[config.mk]
export PLATFORM = ihp-sg13g2
export DESIGN_NAME = mem_arbiter
export DESIGN_NICKNAME = d
export VERILOG_FILES = /design/src/rtl/mem_arbiter.sv
export SDC_FILE = /design/constraint.sdc
export NUM_CORES = 1
export LEC_CHECK = 0
export ABC_AREA = 1
export BUFFER_PORTS_ARGS = -buffer_cell sg13g2_buf_4
export CAP_MARGIN = 25
export CORE_ASPECT_RATIO = 2
export CORE_MARGIN = 22
export CORE_UTILIZATION = 49
export CTS_BUF_LIST = sg13g2_buf_16
export CTS_CLUSTER_DIAMETER = 150
export DETAILED_ROUTE_END_ITERATION = 7
export PLACE_DENSITY = 0.81
export SLEW_MARGIN = 20
export SYNTH_ARGS = -nofsm -noshare
export SYNTH_HDL_FRONTEND = slang
export SYNTH_SLANG_ARGS = --single-unit
[constraint.sdc]
create_clock -name clk -period 1.5 [get_ports clk]
set_input_delay 0.375 -clock clk [delete_from_list [all_inputs] [get_ports clk]]
set_output_delay 0.375 -clock clk [all_outputs]
set_load 0.02 [all_outputs]
[src/rtl/mem_arbiter.sv]
// mem_arbiter: two-port (A = CPU, B = loader) arbiter in front of a single-ported wait-state memory
// Ports: clk, rst (async, active-low); per port x in {a,b}: x_req/x_we/x_adr/x_wdata in, x_gnt/x_ack/x_err out;
//        rdata shared read result; mem_adr/mem_data/mem_write/mem_read drive the memory, mem_out returns read data.
module mem_arbiter #(
  parameter int ADDR_W = 10,
  parameter int DATA_W = 16,
  parameter int unsigned MEM_DEPTH = 1000,
  parameter int WAIT = 1
) (
  input  logic              clk,
  input  logic              rst,
  input  logic              a_req,
  input  logic              b_req,
  input  logic              a_we,
  input  logic              b_we,
  input  logic [ADDR_W-1:0] a_adr,
  input  logic [ADDR_W-1:0] b_adr,
  input  logic [DATA_W-1:0] a_wdata,
  input  logic [DATA_W-1:0] b_wdata,
  output logic              a_gnt,
  output logic              b_gnt,
  output logic              a_ack,
  output logic              b_ack,
  output logic              a_err,
  output logic              b_err,
  output logic [DATA_W-1:0] rdata,
  output logic [ADDR_W-1:0] mem_adr,
  output logic [DATA_W-1:0] mem_data,
  output logic              mem_write,
  output logic              mem_read,
  input  logic [DATA_W-1:0] mem_out
);
  localparam logic [1:0] IDLE = 2'd0, ACCESS = 2'd1, RESP = 2'd2;
  logic [1:0] r_state;
  logic [3:0] r_cnt;
  logic r_sel, r_last, r_err;
  logic w_sel_b, w_we, w_oor;
  logic [ADDR_W-1:0] w_adr;
  logic [DATA_W-1:0] w_wdata;
  // r_last = 1 means B was granted last, so A wins the next conflict
  assign w_sel_b = b_req & (~a_req | ~r_last);
  assign w_we    = w_sel_b ? b_we : a_we;
  assign w_adr   = w_sel_b ? b_adr : a_adr;
  assign w_wdata = w_sel_b ? b_wdata : a_wdata;
  assign w_oor   = 32'(w_adr) >= MEM_DEPTH;
  // ack/err are registered from RESP, so they show in the cycle after RESP;
  // out-of-range requests skip ACCESS and go straight to RESP
  always_ff @(posedge clk or negedge rst) begin
    if (!rst) begin
      r_state <= IDLE;
      r_cnt <= '0;
      r_sel <= 1'b0;
      r_last <= 1'b1;
      r_err <= 1'b0;
      a_gnt <= 1'b0;
      b_gnt <= 1'b0;
      a_ack <= 1'b0;
      b_ack <= 1'b0;
      a_err <= 1'b0;
      b_err <= 1'b0;
      rdata <= '0;
      mem_adr <= '0;
      mem_data <= '0;
      mem_write <= 1'b0;
      mem_read <= 1'b0;
    end else begin
      a_gnt <= 1'b0;
      b_gnt <= 1'b0;
      a_ack <= r_state == RESP && !r_sel;
      b_ack <= r_state == RESP && r_sel;
      a_err <= r_state == RESP && !r_sel && r_err;
      b_err <= r_state == RESP && r_sel && r_err;
      if (r_state == IDLE && (a_req || b_req)) begin
        r_sel <= w_sel_b;
        r_last <= w_sel_b;
        a_gnt <= !w_sel_b;
        b_gnt <= w_sel_b;
        r_err <= w_oor;
        r_cnt <= 4'(WAIT);
        r_state <= w_oor ? RESP : ACCESS;
        if (!w_oor) begin
          mem_adr <= w_adr;
          mem_data <= w_wdata;
          mem_write <= w_we;
          mem_read <= !w_we;
        end
      end else if (r_state == ACCESS) begin
        r_cnt <= r_cnt - 4'd1;
        if (r_cnt == 4'd1) begin
          mem_write <= 1'b0;
          mem_read <= 1'b0;
          r_state <= RESP;
          if (mem_read) rdata <= mem_out;
        end
      end else if (r_state == RESP) begin
        r_state <= IDLE;
        if (r_err) rdata <= '0;
      end
    end
  end
endmodule

---- Word-level counts from Yosys, hierarchy flattened ----
Index checks and enable logic that the tools add are counted.
storage, ports and cells
  input bits .............................. 74
  register bits ........................... 59
  output and inout port bits .............. 50
cells by class
  reductions and logical operators ........ 19
  mux-type cells .......................... 23
  eq/ne operators ......................... 7
  $add $sub $neg .......................... 1
  bitwise operators ....................... 6
  magnitude comparators ................... 1
operator list
  kind                                                       number
  two-way mux 16 bit                                         6
  greater-or-equal comparator 10 bit, second input constant  1
  two-way mux 10 bit                                         1
  two-way mux 2 bit                                          5
  two-way mux 1 bit                                          9
  two-way mux 4 bit                                          2
  nonzero test 2 bit                                         4
  logical AND 1 bit                                          5
  AND reduction 5 bit                                        1
  == test 4 x 1 -> 1 bit, second input constant              1
  inequality test 2 bit, second input constant               2
  inverter 1 bit                                             4
  AND reduction 2 bit                                        2
  subtractor 4 x 1 -> 4 bit, second input constant           1
  zero test 1 bit                                            3
  inequality test 3 x 2 -> 1 bit, second input constant      1
  AND reduction 3 bit                                        1
  nonzero test 3 bit                                         1
  == test 2 x 1 -> 1 bit, second input constant              1
  == test 2 bit, second input constant                       1
  zero test 2 bit                                            1
  inequality test 2 x 1 -> 1 bit, second input constant      1
  bitwise AND 1 bit                                          1
  logical OR 1 bit                                           1
  OR 1 bit                                                   1

---- Depth between registers and ports, before layout ----
Gate-level depths: netlist of run 1.
  depth in word-level cells ............... 7
  depth in mapped cells ................... 14
  depth with buffers taken out ............ 12

---- Worst setup path before layout of run 1 ----
Ideal clock, no wire load.
  path type ............................... input-to-reg
  start point ............................. in a_req
  end point ............................... reg mem_data[15]
  setup slack ............................. 0.215 ns
  arrival time ............................ 1.158 ns
  data required time ...................... 1.373 ns
  cell stages on the path ................. 13
  library setup time ...................... 0.127 ns
  cells stage by stage .................... nand2_2 > nand2_2 > buf_8 > nand2_2 > nand2_1 > nand2_1 > nor2_1 > nand2_2 > nand2_2 > buf_8 > buf_8 > nand2_1 > o21ai_1
on the way
  cells in the longest elaborated chain, start to end .. 7
  elaborated cells between the ends (all ways) .. 10
  classes of those cells .................. 1 x order compare; 2 x mux; 4 x bitwise; 3 x reduce/logical
RTL lines
  element                               RTL line  source
  from (decl)                           12        input logic a_req,
  inverter 1 bit                        41        assign w_sel_b = b_req & (~a_req | ~r_last);
  OR 1 bit                              41
  bitwise AND 1 bit                     41
  two-way mux 10 bit                    43        assign w_adr = w_sel_b ? b_adr : a_adr;
  greater-or-equal comparator 10 bit    45        assign w_oor = 32'(w_adr) >= MEM_DEPTH;
  inverter 1 bit (no source line)       -
  AND reduction 2 bit (no source line)  -
  to (signal assigned)                  83        mem_data <= w_wdata;
  to (decl)                             28        output logic [DATA_W-1:0] mem_data,
Parallel ways exist; a longest one is shown, timed or not.
A chain may end at the register's enable or synchronous reset.

---- Final worst setup path of run 1 ----
  start point ............................. in a_req
  end point ............................... reg mem_write
on the way
  cells in the longest elaborated chain, start to end .. 7
  elaborated cells between the ends (all ways) .. 14
  classes of those cells .................. 1 x order compare; 1 x eq/ne; 4 x mux; 3 x bitwise; 5 x reduce/logical
RTL lines
  element                                 RTL line  source
  inverter 1 bit                          41
  OR 1 bit                                41
  bitwise AND 1 bit                       41
  two-way mux 10 bit                      43
  greater-or-equal comparator 10 bit      45
  inequality test 2 bit (no source line)  -
  AND reduction 3 bit (no source line)    -
  to (signal assigned)                    84        mem_write <= w_we;
  to (decl)                               29        output logic mem_write,
Parallel ways exist; a longest one is shown, timed or not. The select of a mux whose other input is x is not followed.

==> results of run 1 <==
## logic make-up (layout without fill, tap and decap cells)
| kind of cell | Yosys count | count (layout) | share of synthesized area |
|---|---|---|---|
| flops | 59 | 59 | 0.579 |
| buf+inv | 48 | 217 | 0.0815 |
| simple gates | 126 | 126 | 0.202 |
| compound gates | 74 | 74 | 0.137 |
## cells in the mapped netlist
| cell | count | area share |
|---|---|---|
| and2_1 | 1 | 0.0018 |
| nor3_2 | 1 | 0.0033 |
| inv_4 | 1 | 0.0022 |
| o21ai_1 | 67 | 0.12 |
| inv_1 | 34 | 0.037 |
| dfrbpq_1 | 59 | 0.58 |
| nand2b_1 | 21 | 0.038 |
| nand2_2 | 7 | 0.015 |
| nand3_1 | 10 | 0.018 |
| nor3_1 | 1 | 0.0018 |
| buf_1 | 5 | 0.0073 |
| a21oi_1 | 4 | 0.0073 |
| a221oi_1 | 1 | 0.0029 |
| a21o_1 | 1 | 0.0025 |
| buf_8 | 7 | 0.033 |
| buf_2 | 1 | 0.0018 |
| nand2_1 | 65 | 0.095 |
| nor2_1 | 20 | 0.029 |
| a22oi_1 | 1 | 0.0022 |
## sequential cells by signal, indices dropped and copies added, names as in the netlist, 2 cells and up
name,count
mem_adr,10
mem_data,16
r_cnt,4
r_state,2
rdata,16
## routing by layer
| metal | vias up | wire length [um] |
|---|---|---|
| Metal5 | - | 9 |
| Metal4 | 6 | 372 |
| Metal3 | 73 | 4330 |
| Metal2 | 1195 | 7770 |
| Metal1 | 1365 | - |
## power groups by stage
stage / clock (uW) / combinational, uW / sequential, uW
after global placement: 0 / 1940 / 3180
after global routing: 2310 / 2170 / 3220
final: 2230 / 1990 / 3180
after floorplan: 0 / 846 / 3400
after detailed placement: 0 / 1980 / 3190
after CTS: 2250 / 2010 / 3190
## stage by stage
stage                     power, uW  setup WS, ps  instances
after CTS                      7440           193        476
final                          7400           181        476
after global routing           7700          49.9        476
after detailed placement       5180         -15.2        454
after floorplan                4250           215        307
after global placement         5120          49.4        454
## area by class of cell
class,instances,share of cell area
Timing Repair Buffer,160,0.273
Clock buffer,17,0.101
Clock inverter,5,0.00355
Multi-Input combinational cell,200,0.220
Inverter,35,0.0255
Sequential cell,59,0.377
## worst max-delay path, cell delays in order
cell and delay [ps]:
buf_4 60, nand2_2 40, buf_1 120, nand3_1 90, nand2_1 70, nand2_1 60
nor2_1 100, nand2_2 70, nand2_2 60, buf_1 160, nand2_1 90, nand2_1 50
nand2_1 60
## how the worst min path moves through the flow
stage,from,to,slack [ps]
after floorplan,r_sel,a_ack,240
after global placement,r_sel,a_err,250
after detailed placement,r_sel,a_err,260
after CTS,r_sel,a_err,260
after global routing,r_sel,a_err,260
final,r_sel,a_err,260
==> reports/metrics.cfg, run 1 <==
[global_route]
use_metal3 = 0.0985
grt_max_degree = 17
grt.busiest_layer = Metal2
grtUsagemetal2 = 0.255
grt_use_total = 0.0825
grt_pass1_vias = 2563
grt_antenna_before_repair = 0
use_metal4 = 0.00137
grt_pass1_wl_mm = 18.5
gr-total-overflow = 0

[power]
switchingPower_uw = 1890
p_leak_uw = 0.219
power_frac_seq = 0.430
pwr-share-clk = 0.301
netSwitchingFraction = 0.256
p_comb_frac = 0.269
power_density_nw_per_um2 = 965
peakVddDrop_uv = 12300
p_int_uw = 5510

[worst_setup_path]
crit_end = mem_write
r2r_setup_slack_ps = 190
ff2ff_path_depth = 13
cp-end-kind = flip-flop
cp_max_fo = 8
critical_path_class = input pin to flip-flop
arrival_ps = 1400
r2r_start = r_last
startpoint = a_req
start_kind = input pin
r2r-end = mem_write
cp.required_ps = 1580

[timing]
final_hold_viol_count = 0
setup-tns-final_ps = 0
max_freq_ghz = 0.758
worst_pin_slew_ps = 238
fin_worst_skew_ps = 9.55
hold_slack_ps = 259
slew_headroom = 0.905
setup_viol = 0
period_share = 0.879
period_minus_slack_ps = 1320
slew_violations = 0
rsz0062_at_grt = no
drv_fanout = 1

[cells_and_area]
diodes = 0
final_common_cell = buf_4
layout-drive-gt1-share = 0.328
final_cell_area_um2 = 7670
final_util = 0.772
area_growth_pct = 53.8
nNetsFinal = 547
fillers = 421
regArea_um2 = 2890
multi_input_area_um2 = 1690
final_cell_mix = buf_4, o21ai_1, nand2_1, dfrbpq_1, inv_1

[clock_network]
cts_buffers = 17
cts.htree.levels = 4
cts-root-buf = buf_16
clockBufferDepth = 2
cts_resized = 0
post-cts-setup-buffers = 0
cts-hold-fix-buffers = 0
cts_tree = done
cts.clk_slew.worst_paths_ps = 20
cts.sinks = 59
insertion_delay_ps = 210

[logic_synthesis]
yosysUniqueCellTypes = 19
syn_avg_cell_area_um2 = 16.2
postSynthCellCount = 307
synth_fp_nets = 381
syn-cell-area_um2 = 4990
yosysWarnings = 1
synth.yosys.seq_area_share = 0.579
synth_seq_cells = 59

[detailed_routing]
route.vias.total = 2639
drc_errors = 0
avgViaCountPerCell = 5.54
drt-initial-drc-count = 197
ant_nets = 0
wl_per_cell_um = 26.2
routed_wl_mm = 12.5
dr.pass1.iters = 4

[die]
fp-row-count = 37
core_area_um2 = 9940
fp.dieH_um = 187
die-area_um2 = 21500
start_util = 0.502
fp.dieW_um = 115
io_pins = 124
nWellTaps = 0

[run_status]
failed_checks = fanout limit
status = finished, violations left

[worst_hold_path]
hold_path_depth = 1
holdCritPathClass = flip-flop to flip-flop

[place]
portBuffers = 123
gp_congestion = 0.549
dpl_cell_area_um2 = 6870
hpwl_mm = 10.1

[run]
timing.max_cap.violations = 0

Note: power is estimated with default switching activity, not from simulation.
==> run 2: changes to the inputs <==
--- a/config.mk
+++ b/config.mk
@@ -6,15 +6,15 @@
 export NUM_CORES = 1
 export LEC_CHECK = 0
 export ABC_AREA = 1
-export BUFFER_PORTS_ARGS = -buffer_cell sg13g2_buf_4
 export CAP_MARGIN = 25
 export CORE_ASPECT_RATIO = 2
 export CORE_MARGIN = 22
-export CORE_UTILIZATION = 49
+export CORE_UTILIZATION = 50
 export CTS_BUF_LIST = sg13g2_buf_16
 export CTS_CLUSTER_DIAMETER = 150
 export DETAILED_ROUTE_END_ITERATION = 7
-export PLACE_DENSITY = 0.81
+export DONT_BUFFER_PORTS = 1
+export PLACE_DENSITY = 0.68
 export SLEW_MARGIN = 20
 export SYNTH_ARGS = -nofsm -noshare
 export SYNTH_HDL_FRONTEND = slang
==> run 2 against run 1 <==
Compared with the run above: the flow still finishes with violations (fanout limit); die area fell by 1.4%; routed wire length fell by 16%; global-route usage down 1.2 points; fmax increased by 1.4%; hold slack gained 2.9 ps; sequential cell count stayed put; largest cell class unchanged; clock skew down 3.6 ps; worst setup slack improved by 18 ps; critical path depth unchanged; first-iteration DRC count down 46%.
==> reports/metrics.cfg, run 2 (synthesis results as in run 1) <==
[clock_network]
cts.clk_slew.worst_paths_ps = 20
cts-hold-fix-buffers = 0
cts-root-buf = buf_16
cts.htree.levels = 4
clockBufferDepth = 2
post-cts-setup-buffers = 0
cts_tree = done
insertion_delay_ps = 210
cts_buffers = 17
cts_resized = 0
cts.sinks = 59

[timing]
worst_pin_slew_ps = 171
slew_violations = 0
fin_worst_skew_ps = 5.98
period_minus_slack_ps = 1300
final_hold_viol_count = 0
period_share = 0.867
setup_viol = 0
drv_fanout = 1
rsz0062_at_grt = no
setup-tns-final_ps = 0
max_freq_ghz = 0.769
slew_headroom = 0.932

[worst_setup_path]
critical_path_class = flip-flop to flip-flop
start_kind = flip-flop
cp-end-kind = flip-flop
cp.required_ps = 1580
arrival_ps = 1380
cp_max_fo = 8

[power]
power_density_nw_per_um2 = 1160
peakVddDrop_uv = 9440
p_comb_frac = 0.145
p_total_uw = 6700
p_leak_uw = 0.296
switchingPower_uw = 1700
p_int_uw = 5000
netSwitchingFraction = 0.254
pwr-share-clk = 0.329
power_frac_seq = 0.526

[detailed_routing]
drt-initial-drc-count = 106
routed_wl_mm = 10.5
drc_errors = 0
dr.pass1.iters = 4
avgViaCountPerCell = 6.08
route.vias.total = 2068
wl_per_cell_um = 30.8
ant_nets = 0

[global_route]
gr-total-overflow = 0
grt_pass1_wl_mm = 15.1
grt_antenna_before_repair = 0
grt_max_degree = 60
grt_pass1_vias = 2015
grt_use_total = 0.0705

[place]
dpl_cell_area_um2 = 5000
numPlacedInstances = 318
portBuffers = 0
hpwl_mm = 8.50
gp_congestion = 0.532

[die]
io_pins = 124
die-area_um2 = 21200
nWellTaps = 0
core_area_um2 = 9800
fp.dieH_um = 185
fp-row-count = 37
start_util = 0.509
fp.dieW_um = 115

[cells_and_area]
layout-drive-gt1-share = 0.100
final_cell_mix = o21ai_1, nand2_1, dfrbpq_1, inv_1, nand2b_1
final_cell_area_um2 = 5790
reg.largest.list = mem_data (16), rdata (16), mem_adr (10)
final_common_cell = o21ai_1
nNetsFinal = 411
diodes = 0
area_growth_pct = 16.2
finalNonFillerCells = 340

[worst_hold_path]
holdCritPathClass = flip-flop to flip-flop

[run_status]
failed_checks = fanout limit
status = finished, violations left

[run]
timing.max_cap.violations = 0

-- run 2: changes by cell type in the layout (fill, tap and decap cells not counted), sizes merged --
cell  before  now
buf      177   41
-- run 2: metal layers --
metal	vias up	GRT usage	routed length, um	share of wire
Metal1	1098	-	-	-
Metal3	38	0.0920	4000	0.38
Metal5	-	0	0	0
Metal4	0	0	136	0.013
Metal2	932	0.203	6320	0.60
-- run 2: path summary, 6_finish.rpt --
| path | start | to | slack (ps) | depth (start not counted) |
|---|---|---|---|---|
| worst max-delay path | r_last | mem_adr[4] | 200 | 13 |
| worst min-delay path | r_sel | a_err | 260 | 1 |
| worst max register to register | r_last | mem_adr[4] | 200 | 13 |
| worst min register to register | r_sel | a_err | 260 | 1 |
| max in group asynchronous | rst | r_cnt[1] | 1170 | 0 |
| min in group asynchronous | rst | r_sel | 270 | 0 |
-- run 2: cell type report --
class	instances	area (um2)
clock buffer	17	771
sequential	59	2890
clock inverter	5	27.2
timing repair buffer	24	218
inverter	35	196
multi-input combinational	200	1690
fill	507	4010
-- run 2: per-stage QoR --
| stage | util | hold WS, ps | setup WS [ps] |
|---|---|---|---|
| 2_1_floorplan | - | 245 | 215 |
| 4_1_cts | 0.591 | 263 | 194 |
| 5_1_grt | 0.591 | 261 | 54.0 |
| 3_3_place_gp | 0.510 | 257 | 76.3 |
| 6_report | 0.591 | 262 | 200 |
| 3_5_place_dp | 0.510 | 256 | 46.5 |
-- run 2: critical path: stages, from the launching register on --
cell      delay [ps]
dfrbpq_1         190
inv_4             30
nand2_2           40
nand2_2          110
buf_2            130
nand2b_1          50
o21ai_1           70
nor2_1            90
nand2_2           80
nand2_2           80
buf_8            100
buf_2            110
nand2_1           60
o21ai_1           40
-- run 2: power by group through the flow --
stage | Combinational [uW] | Sequential, uW | Clock [uW]
final | 972 | 3520 | 2200
after global routing | 1130 | 3580 | 2290
after CTS | 980 | 3550 | 2230
after detailed placement | 974 | 3560 | 0
after global placement | 939 | 3560 | 0
after floorplan | 846 | 3400 | 0
==> run 3: changes to the inputs <==
--- a/config.mk
+++ b/config.mk
@@ -14,7 +14,7 @@
 export CTS_CLUSTER_DIAMETER = 150
 export DETAILED_ROUTE_END_ITERATION = 7
 export DONT_BUFFER_PORTS = 1
-export PLACE_DENSITY = 0.68
+export PLACE_DENSITY = 0.72
 export SLEW_MARGIN = 20
 export SYNTH_ARGS = -nofsm -noshare
 export SYNTH_HDL_FRONTEND = slang
==> run 3 against run 2 <==
Compared with the run above: the run still ends with fanout limit unresolved; sequential power hardly changed; clock skew shrank 2.0 ps; first-iteration DRC count grew 9.4%; hold slack improved by 5.2 ps; non-clock buffer count rose by 8; fmax shrank 5.1%; sequential share of layout area fell by 0.63 points; routed wire length rose by 2.0%; global-route usage is 0.16 points higher.
==> reports/metrics.cfg, run 3 (synthesis results as in run 1) <==
[cells_and_area]
nNetsFinal = 419
final_util = 0.599
final_cell_mix = o21ai_1, nand2_1, dfrbpq_1, inv_1, buf_1
layout-drive-gt1-share = 0.0977
reg.largest.list = mem_data (16), rdata (16), mem_adr (10)
final_cell_area_um2 = 5870
finalNonFillerCells = 348
diodes = 0
area_growth_pct = 17.6
final_common_cell = o21ai_1

[worst_setup_path]
crit_chain = inv_4 -> nand2_2 -> nand2_2 -> buf_1 -> nand2_1 -> nand2_1 -> nand2_1 -> nor2_1 -> nand2_2 -> nand2_2 -> buf_8 -> buf_4 -> buf_1 -> nand2_1 -> o21ai_1
arrival_ps = 1450
cp-end-kind = flip-flop
startpoint = r_last
r2r-end = mem_adr[1]
r2r_setup_slack_ps = 130
cp_slowest_cell = dfrbpq_1
start_kind = flip-flop
critical_path_class = flip-flop to flip-flop
ff2ff_path_depth = 15
cp_max_fo = 8
max_stage_delay_ps = 180
r2r_start = r_last
cp.required_ps = 1580
crit_end = mem_adr[1]

[timing]
setup-tns-final_ps = 0
slew_headroom = 0.935
max_freq_ghz = 0.730
drv_fanout = 1
setup_viol = 0
period_minus_slack_ps = 1370
worst_pin_slew_ps = 163
fin_worst_skew_ps = 3.97
slew_violations = 0
period_share = 0.914
final_hold_viol_count = 0

[worst_hold_path]
holdCritPathClass = input pin to asynchronous set/reset pin

[place]
portBuffers = 0
numPlacedInstances = 324
hpwl_mm = 8.53
dpl_cell_area_um2 = 5020
gp_congestion = 0.544

[detailed_routing]
dr.pass1.iters = 4
avgViaCountPerCell = 5.95
routed_wl_mm = 10.7
route.vias.total = 2071
drc_errors = 0
drt-initial-drc-count = 116
wl_per_cell_um = 30.7
ant_nets = 0

[clock_network]
clockBufferDepth = 2
cts_buffers = 17
cts.sinks = 59
cts.htree.levels = 4
cts_tree = done
insertion_delay_ps = 210
cts.clk_slew.worst_paths_ps = 20
cts-root-buf = buf_16

[global_route]
grt_antenna_before_repair = 0
grt_pass1_vias = 1999
grt_use_total = 0.0721
grt_max_degree = 60
gr-total-overflow = 0
grt_pass1_wl_mm = 15.3

[die]
fp.dieW_um = 115
fp.dieH_um = 185
start_util = 0.509
io_pins = 124
core_area_um2 = 9800
fp-row-count = 37
nWellTaps = 0
die-area_um2 = 21200

[power]
p_leak_uw = 0.285
power_density_nw_per_um2 = 1150
peakVddDrop_uv = 18000

[run_status]
failed_checks = fanout limit
status = finished, violations left

[run]
timing.max_cap.violations = 0

## run 3: changes by cell type in the layout (fill, tap and decap cells not counted), sizes merged
cell,delta
buf,+8
## run 3: layer usage
layer | vias to the layer above | wire, um | GRT usage | part of all wire
Metal1 | 1113 | - | - | -
Metal2 | 918 | 6350 | 0.209 | 0.59
Metal3 | 40 | 4100 | 0.0935 | 0.38
Metal4 | 0 | 223 | 0 | 0.021
Metal5 | - | 0 | 0 | 0
## run 3: stage by stage
step,power [uW],worst slack (ps),hold slack (ps)
floorplan,4250,215,245
global placement,4480,36.4,270
detailed placement,4530,-177,266
CTS,6780,44.4,250
global route,7060,-1.24,257
finish,6770,130,267
## run 3: repair_timing
| action | in CTS | in global routing |
|---|---|---|
| pin swaps | 0 | 1 |
| resized for setup | 2 | 6 |
| cloned | 0 | 0 |
| setup buffers | 0 | 2 |
| hold buffers | 0 | 0 |
| setup endpoints to repair | 10 | 17 |
## run 3: layout make-up
cell class              count  area, um2
fillers                   525       3930
clock inverters             5       27.2
flip-flops and latches     59       2890
multi-input cells         200       1690
repair buffers             32        292
inverters                  35        196
clock buffers              17        771
## run 3: worst min path at each step
stage / from / end / slack [ps] / cells past startpoint
6_report: rst / rdata[6] / 270 / 0
5_1_grt: mem_out[3] / rdata[3] / 260 / 2
4_1_cts: mem_out[4] / rdata[4] / 250 / 2
3_5_place_dp: r_sel / a_err / 270 / 1
3_3_place_gp: r_sel / a_err / 270 / 1
2_1_floorplan: r_sel / a_ack / 240 / 1
## run 3: worst max-delay path, delay by kind of cell (launching register included)
family	cells	cell delay [ps]
buf+inv	5	410
flops	1	180
simple gates	9	590
compound gates	1	40
## run 3: power breakdown
group / switching (uW) / internal, uW
clock network: 578 / 1640
logic: 607 / 424
registers: 545 / 2970
